File: src/rtl/cipher_serializer.sv
// cipher_serializer: captures a ciphertext block on the rising edge of `done` and
// streams it most-significant beat first over valid/ready, with a one-block pending buffer.
module cipher_serializer #(
   parameter int DATA_W = 128,
   parameter int OUT_W  = 8
) (
   input  logic              clk,
   input  logic              reset,
   input  logic              done,
   input  logic [DATA_W-1:0] cipher,
   input  logic              out_ready,
   output logic              out_valid,
   output logic [OUT_W-1:0]  out_data,
   output logic              out_last,
   output logic              busy,
   output logic              overrun,
   input  logic              ovr_clr
);

   localparam int BEATS = DATA_W / OUT_W;
   localparam int CNT_W = (BEATS > 1) ? $clog2(BEATS) : 1;
   localparam logic [CNT_W-1:0] LAST_BEAT = CNT_W'(BEATS - 1);

   typedef enum logic [0:0] {
      ST_IDLE = 1'b0,
      ST_SEND = 1'b1
   } state_e;

   state_e            state_q,    state_d;
   logic [DATA_W-1:0] shreg_q,    shreg_d;
   logic [CNT_W-1:0]  cnt_q,      cnt_d;
   logic [DATA_W-1:0] pend_q,     pend_d;
   logic              pend_v_q,   pend_v_d;
   logic              done_dly_q, done_dly_d;
   logic              ovr_q,      ovr_d;

   logic              cap_s;
   logic              xfer_s;
   logic              last_xfer_s;
   logic              ovr_set_s;

   // Next-state, datapath and overrun logic
   always_comb begin
      state_d     = state_q;
      shreg_d     = shreg_q;
      cnt_d       = cnt_q;
      pend_d      = pend_q;
      pend_v_d    = pend_v_q;
      done_dly_d  = done;
      ovr_set_s   = 1'b0;
      cap_s       = done & ~done_dly_q;
      xfer_s      = (state_q == ST_SEND) & out_ready;
      last_xfer_s = xfer_s & (cnt_q == LAST_BEAT);

      case (state_q)
         ST_IDLE: begin
            if (cap_s) begin
               shreg_d = cipher;
               cnt_d   = {CNT_W{1'b0}};
               state_d = ST_SEND;
            end else begin
               state_d = ST_IDLE;
            end
         end
         ST_SEND: begin
            if (last_xfer_s) begin
               cnt_d = {CNT_W{1'b0}};
               // The pending block always goes first; a coincident capture refills the buffer.
               if (pend_v_q) begin
                  shreg_d = pend_q;
                  if (cap_s) begin
                     pend_d   = cipher;
                     pend_v_d = 1'b1;
                  end else begin
                     pend_v_d = 1'b0;
                  end
               end else if (cap_s) begin
                  shreg_d = cipher;
               end else begin
                  state_d = ST_IDLE;
               end
            end else begin
               if (xfer_s) begin
                  shreg_d = shreg_q << OUT_W;
                  cnt_d   = cnt_q + CNT_W'(1);
               end else begin
                  shreg_d = shreg_q;
               end
               if (cap_s) begin
                  if (pend_v_q) begin
                     ovr_set_s = 1'b1;
                  end else begin
                     pend_d   = cipher;
                     pend_v_d = 1'b1;
                  end
               end else begin
                  pend_v_d = pend_v_q;
               end
            end
         end
         default: begin
            state_d  = ST_IDLE;
            cnt_d    = {CNT_W{1'b0}};
            pend_v_d = 1'b0;
         end
      endcase

      if (ovr_set_s) begin
         ovr_d = 1'b1;
      end else if (ovr_clr) begin
         ovr_d = 1'b0;
      end else begin
         ovr_d = ovr_q;
      end
   end

   // State and datapath registers
   always_ff @(posedge clk or negedge reset) begin
      if (!reset) begin
         state_q    <= ST_IDLE;
         shreg_q    <= {DATA_W{1'b0}};
         cnt_q      <= {CNT_W{1'b0}};
         pend_q     <= {DATA_W{1'b0}};
         pend_v_q   <= 1'b0;
         done_dly_q <= 1'b0;
         ovr_q      <= 1'b0;
      end else begin
         state_q    <= state_d;
         shreg_q    <= shreg_d;
         cnt_q      <= cnt_d;
         pend_q     <= pend_d;
         pend_v_q   <= pend_v_d;
         done_dly_q <= done_dly_d;
         ovr_q      <= ovr_d;
      end
   end

   assign out_valid = (state_q == ST_SEND);
   assign out_data  = shreg_q[DATA_W-1 -: OUT_W];
   assign out_last  = (state_q == ST_SEND) & (cnt_q == LAST_BEAT);
   assign busy      = (state_q == ST_SEND) | pend_v_q;
   assign overrun   = ovr_q;

endmodule

File: config.mk
export PLATFORM = asap7
export DESIGN_NAME = cipher_serializer
export DESIGN_NICKNAME = d
export VERILOG_FILES = /design/src/rtl/cipher_serializer.sv
export SDC_FILE = /design/constraint.sdc
export NUM_CORES = 1
export LEC_CHECK = 0
export BUFFER_PORTS_ARGS = -buffer_cell BUFx2_ASAP7_75t_R
export CAP_MARGIN = 15
export CELL_PAD_IN_SITES_DETAIL_PLACEMENT = 1
export CELL_PAD_IN_SITES_GLOBAL_PLACEMENT = 2
export CORE_UTILIZATION = 42
export CORNER = BC
export DETAILED_ROUTE_END_ITERATION = 8
export PLACE_DENSITY_LB_ADDON = 0.1
export SLEW_MARGIN = 15
export SYNTH_ARGS = -nofsm -noshare
export SYNTH_HDL_FRONTEND = slang
export SYNTH_SLANG_ARGS = --single-unit
File: constraint.sdc
# times in ps, capacitances in fF
create_clock -name clk -period 230 [get_ports clk]
set_input_delay 11.5 -clock clk [delete_from_list [all_inputs] [get_ports clk]]
set_output_delay 11.5 -clock clk [all_outputs]
set_load 0.5 [all_outputs]
==> reports/metrics.csv, run 1 <==
metric,value,unit
buffers plus inverters on the worst setup path,1,
"Top FF cell, synth",DFFASRHQNx1,
Ports,145,
CP max FO,52,
RSZ-0062 raised after global routing,yes,
Synth Cell Area,205,sq um
share of cells above drive strength 1,0.464,
post-DP HPWL,3410,microns
Worst Hold Class,primary input to register,
achievable frequency,3930,MHz
PD cells,25100,mW/mm^2
core area,482,sq um
critical path class,register to register,
cell family with most CP delay,simple AND/OR/NAND/NOR gates,
CP Data Arrival Time,314,ps
number of routed nets with antenna violations,0,
Routed wire per std cell,2.61,microns
minimum clock period,255,ps
Switching Share,0.330,
Antenna Cells,0,
worst hold slack,5.93,ps
Skew-Pair Late Insertion Delay,67,ps
DRC,0,
Synth area leaders,"DFFASRHQNx1 49%, AO21x1 8.5%, OA211x2 7.3%, OAI21x1 7.0%, OA222x2 5.6%",
Max-Cap Viols,0,
Worst setup EP type,register,
failing checks,setup timing,
distinct cell type count of the synthesized netlist,29,
Nets,2364,
synthesized flop and latch total,264,
"Slowest-stage cell, CP",OA211x2,
Reg power frac,0.404,
Total GRT Usage,0.121,
Vias,18000,
Pwr Total,6890,uW
Syn Inst Count,1358,
type of origin of the critical path,register,
Static Leak,0.137,uW
DR pass1 iterations,4,
die width,24.1,microns
Psw,2270,uW
synth cell count leaders,"264 x DFFASRHQNx1, 202 x INVx1, 198 x AO21x1",
Syn Area/Cell,0.151,sq um
most frequent cell after synthesis,DFFASRHQNx1,
area growth from synthesis to layout,34.4,%
# setup viols final,39,
M4 routed WL,526,microns
global-route wire length before repair,9100,microns
FP Rows,81,
Final Hold Viols,0,
Synth top area share,0.489,
Setup Skew,5.93,ps
H-tree levels,1,
DRT M2 WL,2340,microns
Yosys top cell by area,DFFASRHQNx1,
CTS Buf Count,16,
cell internal pwr,4620,uW
buffers added on ports,144,
Clk pwr share,0.203,
"slowest stage delay, CP",49,ps
CTS sink cnt,264,
outcome,"finished, violations left",
asr flop ratio synth,1.00,
clock tree buffer depth,3,
DR vias/cell,7.50,
vias in the first global route,16300,
# fillers,3518,
largest net degree at the start of global routing,101,
routability cong.,0.551,
M3 WL,3270,microns
"Reg clk slew, reported paths",15,ps
"Remaining Overflow, GRT",0,
"Warnings, synthesis",1,
maximum vdd drop,0.0134,V
CTS tree,built,
Pins Over Slew Limit,0,
critical path required time,289,ps
Initial Util,0.425,
post-synthesis sequential area ratio,0.489,
final worst setup slack,-24.5,ps
dpl ws,-1.42,ps
Slew HR,0.447,
chip height,24.1,microns
Starting DRT DRC Count,489,
cells along the critical path,"OR4x2, OR5x2, BUFx10, OA211x2, AO21x1",
die area,579,sq um
CTS root buffer,BUFx8,
final worst-path cycle share,1.11,
total wire length,6280,microns
combinational power share,0.393,
Tightest Pin Transition,177,ps
-- layout by cell type, fill, tap and decap left out, types with 2 or more instances in the layout --
master	count
BUFx6f	21
INVx2	2
INVx3	2
BUFx12f	4
OA211x2	128
NAND2x1	4
OR2x2	4
TIEHIx1	264
BUFx12	2
OA222x2	65
AO221x1	9
NOR2x1	77
BUFx2	672
INVx4	3
AND2x2	4
BUFx8	6
AND3x1	2
OR3x1	55
BUFx16f	15
INVx1	201
AO21x1	198
XNOR2x2	2
OAI21x1	123
BUFx3	36
DFFASRHQNx1	264
BUFx24	5
OA21x2	2
AO32x1	3
AO222x2	54
OR4x2	2
-- cell families (layout without fill, tap and decap cells) --
logic type	Yosys count	after routing	synth area share
simple gates	156	156	0.0684
xor+xnor	2	2	0.00157
compound gates	582	582	0.339
flops	264	264	0.489
other cells	1	264	0.000214
buf+inv	353	973	0.102
-- area by class of cell --
| type | count | area, sq um | area share |
|---|---|---|---|
| flip-flops and latches | 264 | 100 | 0.364 |
| multi-input cells | 740 | 84.0 | 0.305 |
| repair buffers | 742 | 59.2 | 0.215 |
| tie cells | 264 | 11.5 | 0.0420 |
| inverters | 203 | 8.91 | 0.0324 |
| clock buffers | 22 | 6.01 | 0.0218 |
| well taps | 162 | 4.72 | 0.0172 |
| clock inverters | 6 | 0.510 | 0.00186 |
-- flip-flops by register name, indices dropped and copies added (netlist names) --
signal,count
shreg_q,128
overrun,1
cnt_q,4
pend_v_q,1
done_dly_q,1
pend_q,128
out_valid,1
-- through the flow --
step,setup TNS [ps],area (sq um),instances,utilization
2_1_floorplan,0,216,1621,-
3_3_place_gp,0,228,1840,0.474
3_5_place_dp,-13.5,228,1840,0.474
4_1_cts,-1.72,262,2243,0.545
5_1_grt,-906,275,2403,0.571
6_report,-778,275,2403,0.571
-- layer usage --
metal	vias up	share of wire	GRT usage
M2	10400	0.37	0.297
M4	132	0.084	0.0168
M6	0	0	0
M3	1177	0.52	0.257
M1	6369	-	-
M7	-	0	0
M5	0	0.023	0.0204
-- final timing paths --
| kind | from | end | slack, ps | cells past startpoint |
|---|---|---|---|---|
| max reg2reg | cnt_q[1] | pend_q[126] | -25 | 5 |
| min in group asynchronous | reset | shreg_q[76] | 7 | 5 |
| min reg2reg | pend_q[15] | shreg_q[15] | 47 | 2 |
| min | cipher[60] | pend_q[60] | 6 | 6 |
| max in group asynchronous | reset | pend_q[64] | 161 | 5 |
| max | cnt_q[1] | pend_q[126] | -25 | 5 |
-- power by group through the flow --
stage / clock network (uW) / registers (uW) / logic [uW]
2_1_floorplan: 0 / 2710 / 2130
5_1_grt: 1450 / 2820 / 2820
4_1_cts: 1410 / 2780 / 2600
3_5_place_dp: 0 / 2810 / 2450
3_3_place_gp: 0 / 2810 / 2420
6_report: 1400 / 2780 / 2700
-- repair_timing --
action / in CTS / in global routing
gates resized for setup: 5 / 7
pin swaps: 0 / 34
setup buffers: 0 / 5
endpoints found under the setup margin: 38 / 136
hold buffers: 375 / 154
gates cloned: 0 / 1
endpoints found under the hold margin: 337 / 151
-- worst reg2reg max path, stage delays in order, from the launching register on --
cell and delay (ps):
DFFASRHQNx1 46, OR4x2 37, OR5x2 48, BUFx10 25
OA211x2 77, AO21x1 17
(Power assumes the default switching activity.)
==> run 2: changes to the inputs <==
==> constraint.sdc (replaced) <==
# times in ps, capacitances in fF
create_clock -name clk -period 265 [get_ports clk]
set_input_delay 13.25 -clock clk [delete_from_list [all_inputs] [get_ports clk]]
set_output_delay 13.25 -clock clk [all_outputs]
set_load 0.5 [all_outputs]
==> run 2 against run 1 <==
  * The flow still finishes with violations (setup timing)
  * Hold slack got worse by 3.7 ps
  * Non-clock buffer count decreased by 14
  * Cell area decreased by 1.4%
  * Clock skew increased by 3.0 ps
  * Worst setup slack improved by 18 ps
  * Sequential cell count unchanged
  * Via count decreased by 1.1%
  * Die area unchanged
  * Clock power decreased by 11%
  * Register-to-register slack improved by 18 ps
  * Critical endpoint is now pend_q[23]
  * Largest power group unchanged
==> reports/metrics.csv, run 2 (synthesized netlist as in run 1, its figures left out) <==
metric,value,unit
outcome,"finished, violations left",
failing checks,setup timing,
vias in the first global route,16100,
Static Leak,0.131,uW
final worst-path cycle share,1.02,
Pins Over Slew Limit,0,
Slew HR,0.285,
Clk pwr share,0.205,
DR pass1 iterations,4,
CP endpoint,pend_q[23],
buffers added on ports,144,
Reg area,100,sq um
# fillers,3493,
DR vias/cell,7.47,
Reg2Reg Depth,5,
most frequent cells in the layout,"681 x BUFx2, 264 x DFFASRHQNx1, 264 x TIEHIx1, 202 x INVx1, 198 x AO21x1",
FF-to-FF Start,cnt_q[0],
CTS Buf Count,16,
final worst setup slack,-6.04,ps
Max-Cap Viols,0,
Routed wire per std cell,2.61,microns
DRC,0,
flop2flop setup slack,-6,ps
multi-input logic area,84.0,sq um
largest net degree at the start of global routing,96,
global-route wire length before repair,8960,microns
dpl ws,11.6,ps
die area,579,sq um
Setup Skew,8.92,ps
Initial Util,0.425,
total wire length,6250,microns
Tightest Pin Transition,229,ps
die width,24.1,microns
clock tree buffer depth,3,
critical path class,register to register,
achievable frequency,3690,MHz
Ports,145,
post-DP HPWL,3330,microns
cell internal pwr,4070,uW
CP Data Arrival Time,327,ps
critical path required time,321,ps
number of routed nets with antenna violations,0,
H-tree levels,1,
routability cong.,0.562,
maximum vdd drop,0.0122,V
FP Rows,81,
Final Hold Viols,0,
share of cells above drive strength 1,0.460,
Skew-Pair Late Insertion Delay,70,ps
Top Registers,"pend_q: 128 flops, shreg_q: 128 flops, cnt_q: 4 flops",
core area,482,sq um
CTS tree,built,
area growth from synthesis to layout,32.5,%
Worst Hold Class,primary input to register,
CP max FO,54,
Reg power frac,0.400,
minimum clock period,271,ps
CP startpoint,cnt_q[0],
"Remaining Overflow, GRT",0,
Total GRT Usage,0.120,
combinational power share,0.395,
Antenna Cells,0,
CTS sink cnt,264,
Psw,1990,uW
R2R Path End,pend_q[23],
PD cells,22300,mW/mm^2
CTS root buffer,BUFx8,
Worst setup EP type,register,
Nets,2350,
chip height,24.1,microns
Starting DRT DRC Count,443,
"Reg clk slew, reported paths",15,ps
setup TNS,-34.7,ps
"commonest non-fill, non-tap cell in the layout",BUFx2,
# setup viols final,13,
Switching Share,0.328,
Vias,17800,
type of origin of the critical path,register,
-- run 2: metal layers --
layer  vias to the layer above  wire (microns)  track usage  part of all wire
M7                           -               0            0                 0
M6                           0               0            0                 0
M5                           0             138       0.0202             0.022
M4                         130             535       0.0160             0.086
M3                        1119            3290        0.257              0.53
M2                       10300            2280        0.289              0.37
M1                        6341               -            -                 -
-- run 2: final cells by class --
cell class,instances,share of cell area
Sequential cell,264,0.369
Tap cell,162,0.0174
Inverter,203,0.0328
Multi-Input combinational cell,740,0.310
Clock buffer,24,0.0235
Timing Repair Buffer,728,0.204
Clock inverter,4,0.00118
Tie cell,264,0.0426
-- run 2: critical path, cell delays in order (launching register included) --
cell and delay, ps:
DFFASRHQNx1 50, OR4x2 36, OR5x2 46, BUFx5 29, OA211x2 52, AO21x1 17
-- run 2: what timing repair did --
action                                 CTS  global route
pin swaps                                0             2
gates resized for setup                  1             5
hold buffers                           371           166
endpoints found under the hold margin  322           197
setup endpoints to repair                1            81
gates cloned                             0             0
setup buffers                            0             2
-- run 2: per-stage QoR --
step / hold slack (ps) / utilization / area [sq um] / power (uW) / instances
4_1_cts: -24.4 / 0.537 / 259 / 5980 / 2221
6_report: 2.28 / 0.563 / 271 / 6060 / 2389
3_5_place_dp: 20.2 / 0.467 / 225 / 4520 / 1822
3_3_place_gp: 20.1 / 0.467 / 225 / 4490 / 1822
2_1_floorplan: -3.65 / - / 216 / 4200 / 1621
5_1_grt: -0.339 / 0.563 / 271 / 6230 / 2389
-- run 2: worst min path at each step --
stage                      end  depth (start not counted)       from
floorplan             cnt_q[0]                          0      reset
global placement    done_dly_q                          1       done
detailed placement  done_dly_q                          1       done
CTS                   pend_v_q                          3  out_ready
global route        done_dly_q                          5       done
finish              shreg_q[4]                          5  cipher[4]
-- run 2: power by group through the flow --
stage	logic [uW]	clock network, uW	registers [uW]
final	2390	1240	2420
after global routing	2490	1290	2450
after CTS	2310	1250	2420
after detailed placement	2080	0	2440
after global placement	2060	0	2440
after floorplan	1850	0	2350
==> run 3: changes to the inputs <==
--- a/config.mk
+++ b/config.mk
@@ -12,7 +12,7 @@
 export CORE_UTILIZATION = 42
 export CORNER = BC
 export DETAILED_ROUTE_END_ITERATION = 8
-export PLACE_DENSITY_LB_ADDON = 0.1
+export PLACE_DENSITY_LB_ADDON = 0.05
 export SLEW_MARGIN = 15
 export SYNTH_ARGS = -nofsm -noshare
 export SYNTH_HDL_FRONTEND = slang
==> run 3 against run 2 <==
  * The flow still finishes with violations (setup timing)
  * Hold slack worse by 0.92 ps
  * Clock skew shrank 1.4 ps
  * Fmax rose by 0.28%
==> reports/metrics.csv, run 3 (synthesized netlist as in run 1, its figures left out) <==
metric,value,unit
worst hold slack,1.36,ps
"Remaining Overflow, GRT",0,
Initial Util,0.425,
Reg2Reg Depth,7,
CTS sink cnt,264,
global-route wire length before repair,8910,microns
failing checks,setup timing,
buffers plus inverters on the worst setup path,3,
DR pass1 iterations,4,
dpl ws,17.2,ps
CP max FO,44,
DR vias/cell,7.44,
area growth from synthesis to layout,33.4,%
largest net degree at the start of global routing,67,
H-tree levels,1,
maximum vdd drop,0.0114,V
R2R Path End,shreg_q[5],
achievable frequency,3700,MHz
"Slowest-stage cell, CP",DFFASRHQNx1,
# setup viols final,10,
critical path class,register to register,
Top Registers,"pend_q: 128 flops, shreg_q: 128 flops, cnt_q: 4 flops",
chip height,24.1,microns
Routed wire per std cell,2.52,microns
FF-to-FF Start,cnt_q[2],
die area,579,sq um
share of cells above drive strength 1,0.464,
CTS resizes,0,
placed cell areas,226,sq um
outcome,"finished, violations left",
M4 routed WL,520,microns
setup TNS,-27.7,ps
cells along the critical path,"OR4x2, BUFx6f, OR4x2, BUFx6f, NOR2x1, AO221x1, BUFx2",
Antenna Cells,0,
CTS Buf Count,16,
Skew-Pair Late Insertion Delay,68,ps
type of origin of the critical path,register,
FP Rows,81,
Nets,2367,
"commonest non-fill, non-tap cell in the layout",BUFx2,
Max-Cap Viols,0,
Setup Skew,7.55,ps
"Endpoint, Worst Hold",shreg_q[96],
final worst setup slack,-5.27,ps
M3 WL,3080,microns
# fillers,3554,
worst min-delay path startpoint,cipher[96],
CTS tree,built,
final worst-path cycle share,1.02,
number of routed nets with antenna violations,0,
CTS root buffer,BUFx8,
flop2flop setup slack,-5,ps
Tightest Pin Transition,165,ps
die width,24.1,microns
DRC,0,
"slowest stage delay, CP",49,ps
Slew HR,0.484,
routability cong.,0.564,
Finished Cell Area,273,sq um
Static Leak,0.132,uW
vias in the first global route,16200,
CP Data Arrival Time,319,ps
"Reg clk slew, reported paths",15,ps
minimum clock period,270,ps
PD cells,22800,mW/mm^2
Final Hold Viols,0,
DRT M2 WL,2340,microns
Worst Hold Class,primary input to register,
post-DP HPWL,3330,microns
cell family with most CP delay,simple AND/OR/NAND/NOR gates,
Min-Delay Path Depth,5,
Starting DRT DRC Count,476,
Pins Over Slew Limit,0,
Worst setup EP type,register,
Vias,17900,
post-route core utilization,0.566,
critical path required time,314,ps
clock tree buffer depth,3,
buffers added on ports,144,
Ports,145,
Total GRT Usage,0.118,
total wire length,6060,microns
most frequent cells in the layout,"699 x BUFx2, 264 x DFFASRHQNx1, 264 x TIEHIx1, 202 x INVx1, 198 x AO21x1",
core area,482,sq um
==> run 3: area by class of cell <==
cell class / instances / area [sq um] / area share
clock buffer: 26 / 6.52 / 0.0239
clock inverter: 2 / 0.175 / 0.000641
inverter: 203 / 8.89 / 0.0326
multi-input combinational: 740 / 84.0 / 0.308
sequential: 264 / 100 / 0.367
tap: 162 / 4.72 / 0.0173
tie: 264 / 11.5 / 0.0423
timing repair buffer: 745 / 56.9 / 0.208
==> run 3: repair_timing <==
item,in CTS,in global routing
hold endpoints to repair,308,235
hold buffers,371,182
setup buffers,0,3
endpoints found under the setup margin,0,19
==> run 3: worst max path at each step <==
| stage | start | slack (ps) | to | cells after the start |
|---|---|---|---|---|
| floorplan | cnt_q[3] | 48 | shreg_q[76] | 7 |
| global placement | cnt_q[3] | 23 | shreg_q[52] | 6 |
| detailed placement | cnt_q[3] | 17 | shreg_q[44] | 6 |
| CTS | cnt_q[3] | 6 | pend_q[13] | 7 |
| global route | cnt_q[2] | -0.5 | shreg_q[39] | 6 |
| finish | cnt_q[2] | -5 | shreg_q[5] | 7 |
==> run 3: report_power, final <==
part           total, uW  internal [uW]  switching (uW)
Clock               1240            687             554
Sequential          2420           2000             418
Combinational       2560           1530            1040
Total               6220           4210            2010
==> run 3: worst min-delay path: cells and delay by family <==
kind / cells / cell delay [ps]
buffers and inverters: 4 / 49
AO/OA/AOI/OAI: 1 / 20
==> run 3: metal layers <==
metal | vias to the layer above | global-route usage | share of wire
M7 | - | 0 | 0
M6 | 0 | 0 | 0
M5 | 0 | 0.0173 | 0.022
M4 | 112 | 0.0207 | 0.086
M3 | 1112 | 0.249 | 0.51
M2 | 10300 | 0.291 | 0.39
M1 | 6375 | - | -
==> run 3: metrics by stage <==
step,total power (uW),cells
2_1_floorplan,4200,1621
3_3_place_gp,4490,1822
3_5_place_dp,4520,1822
4_1_cts,6100,2221
5_1_grt,6420,2406
6_report,6220,2406
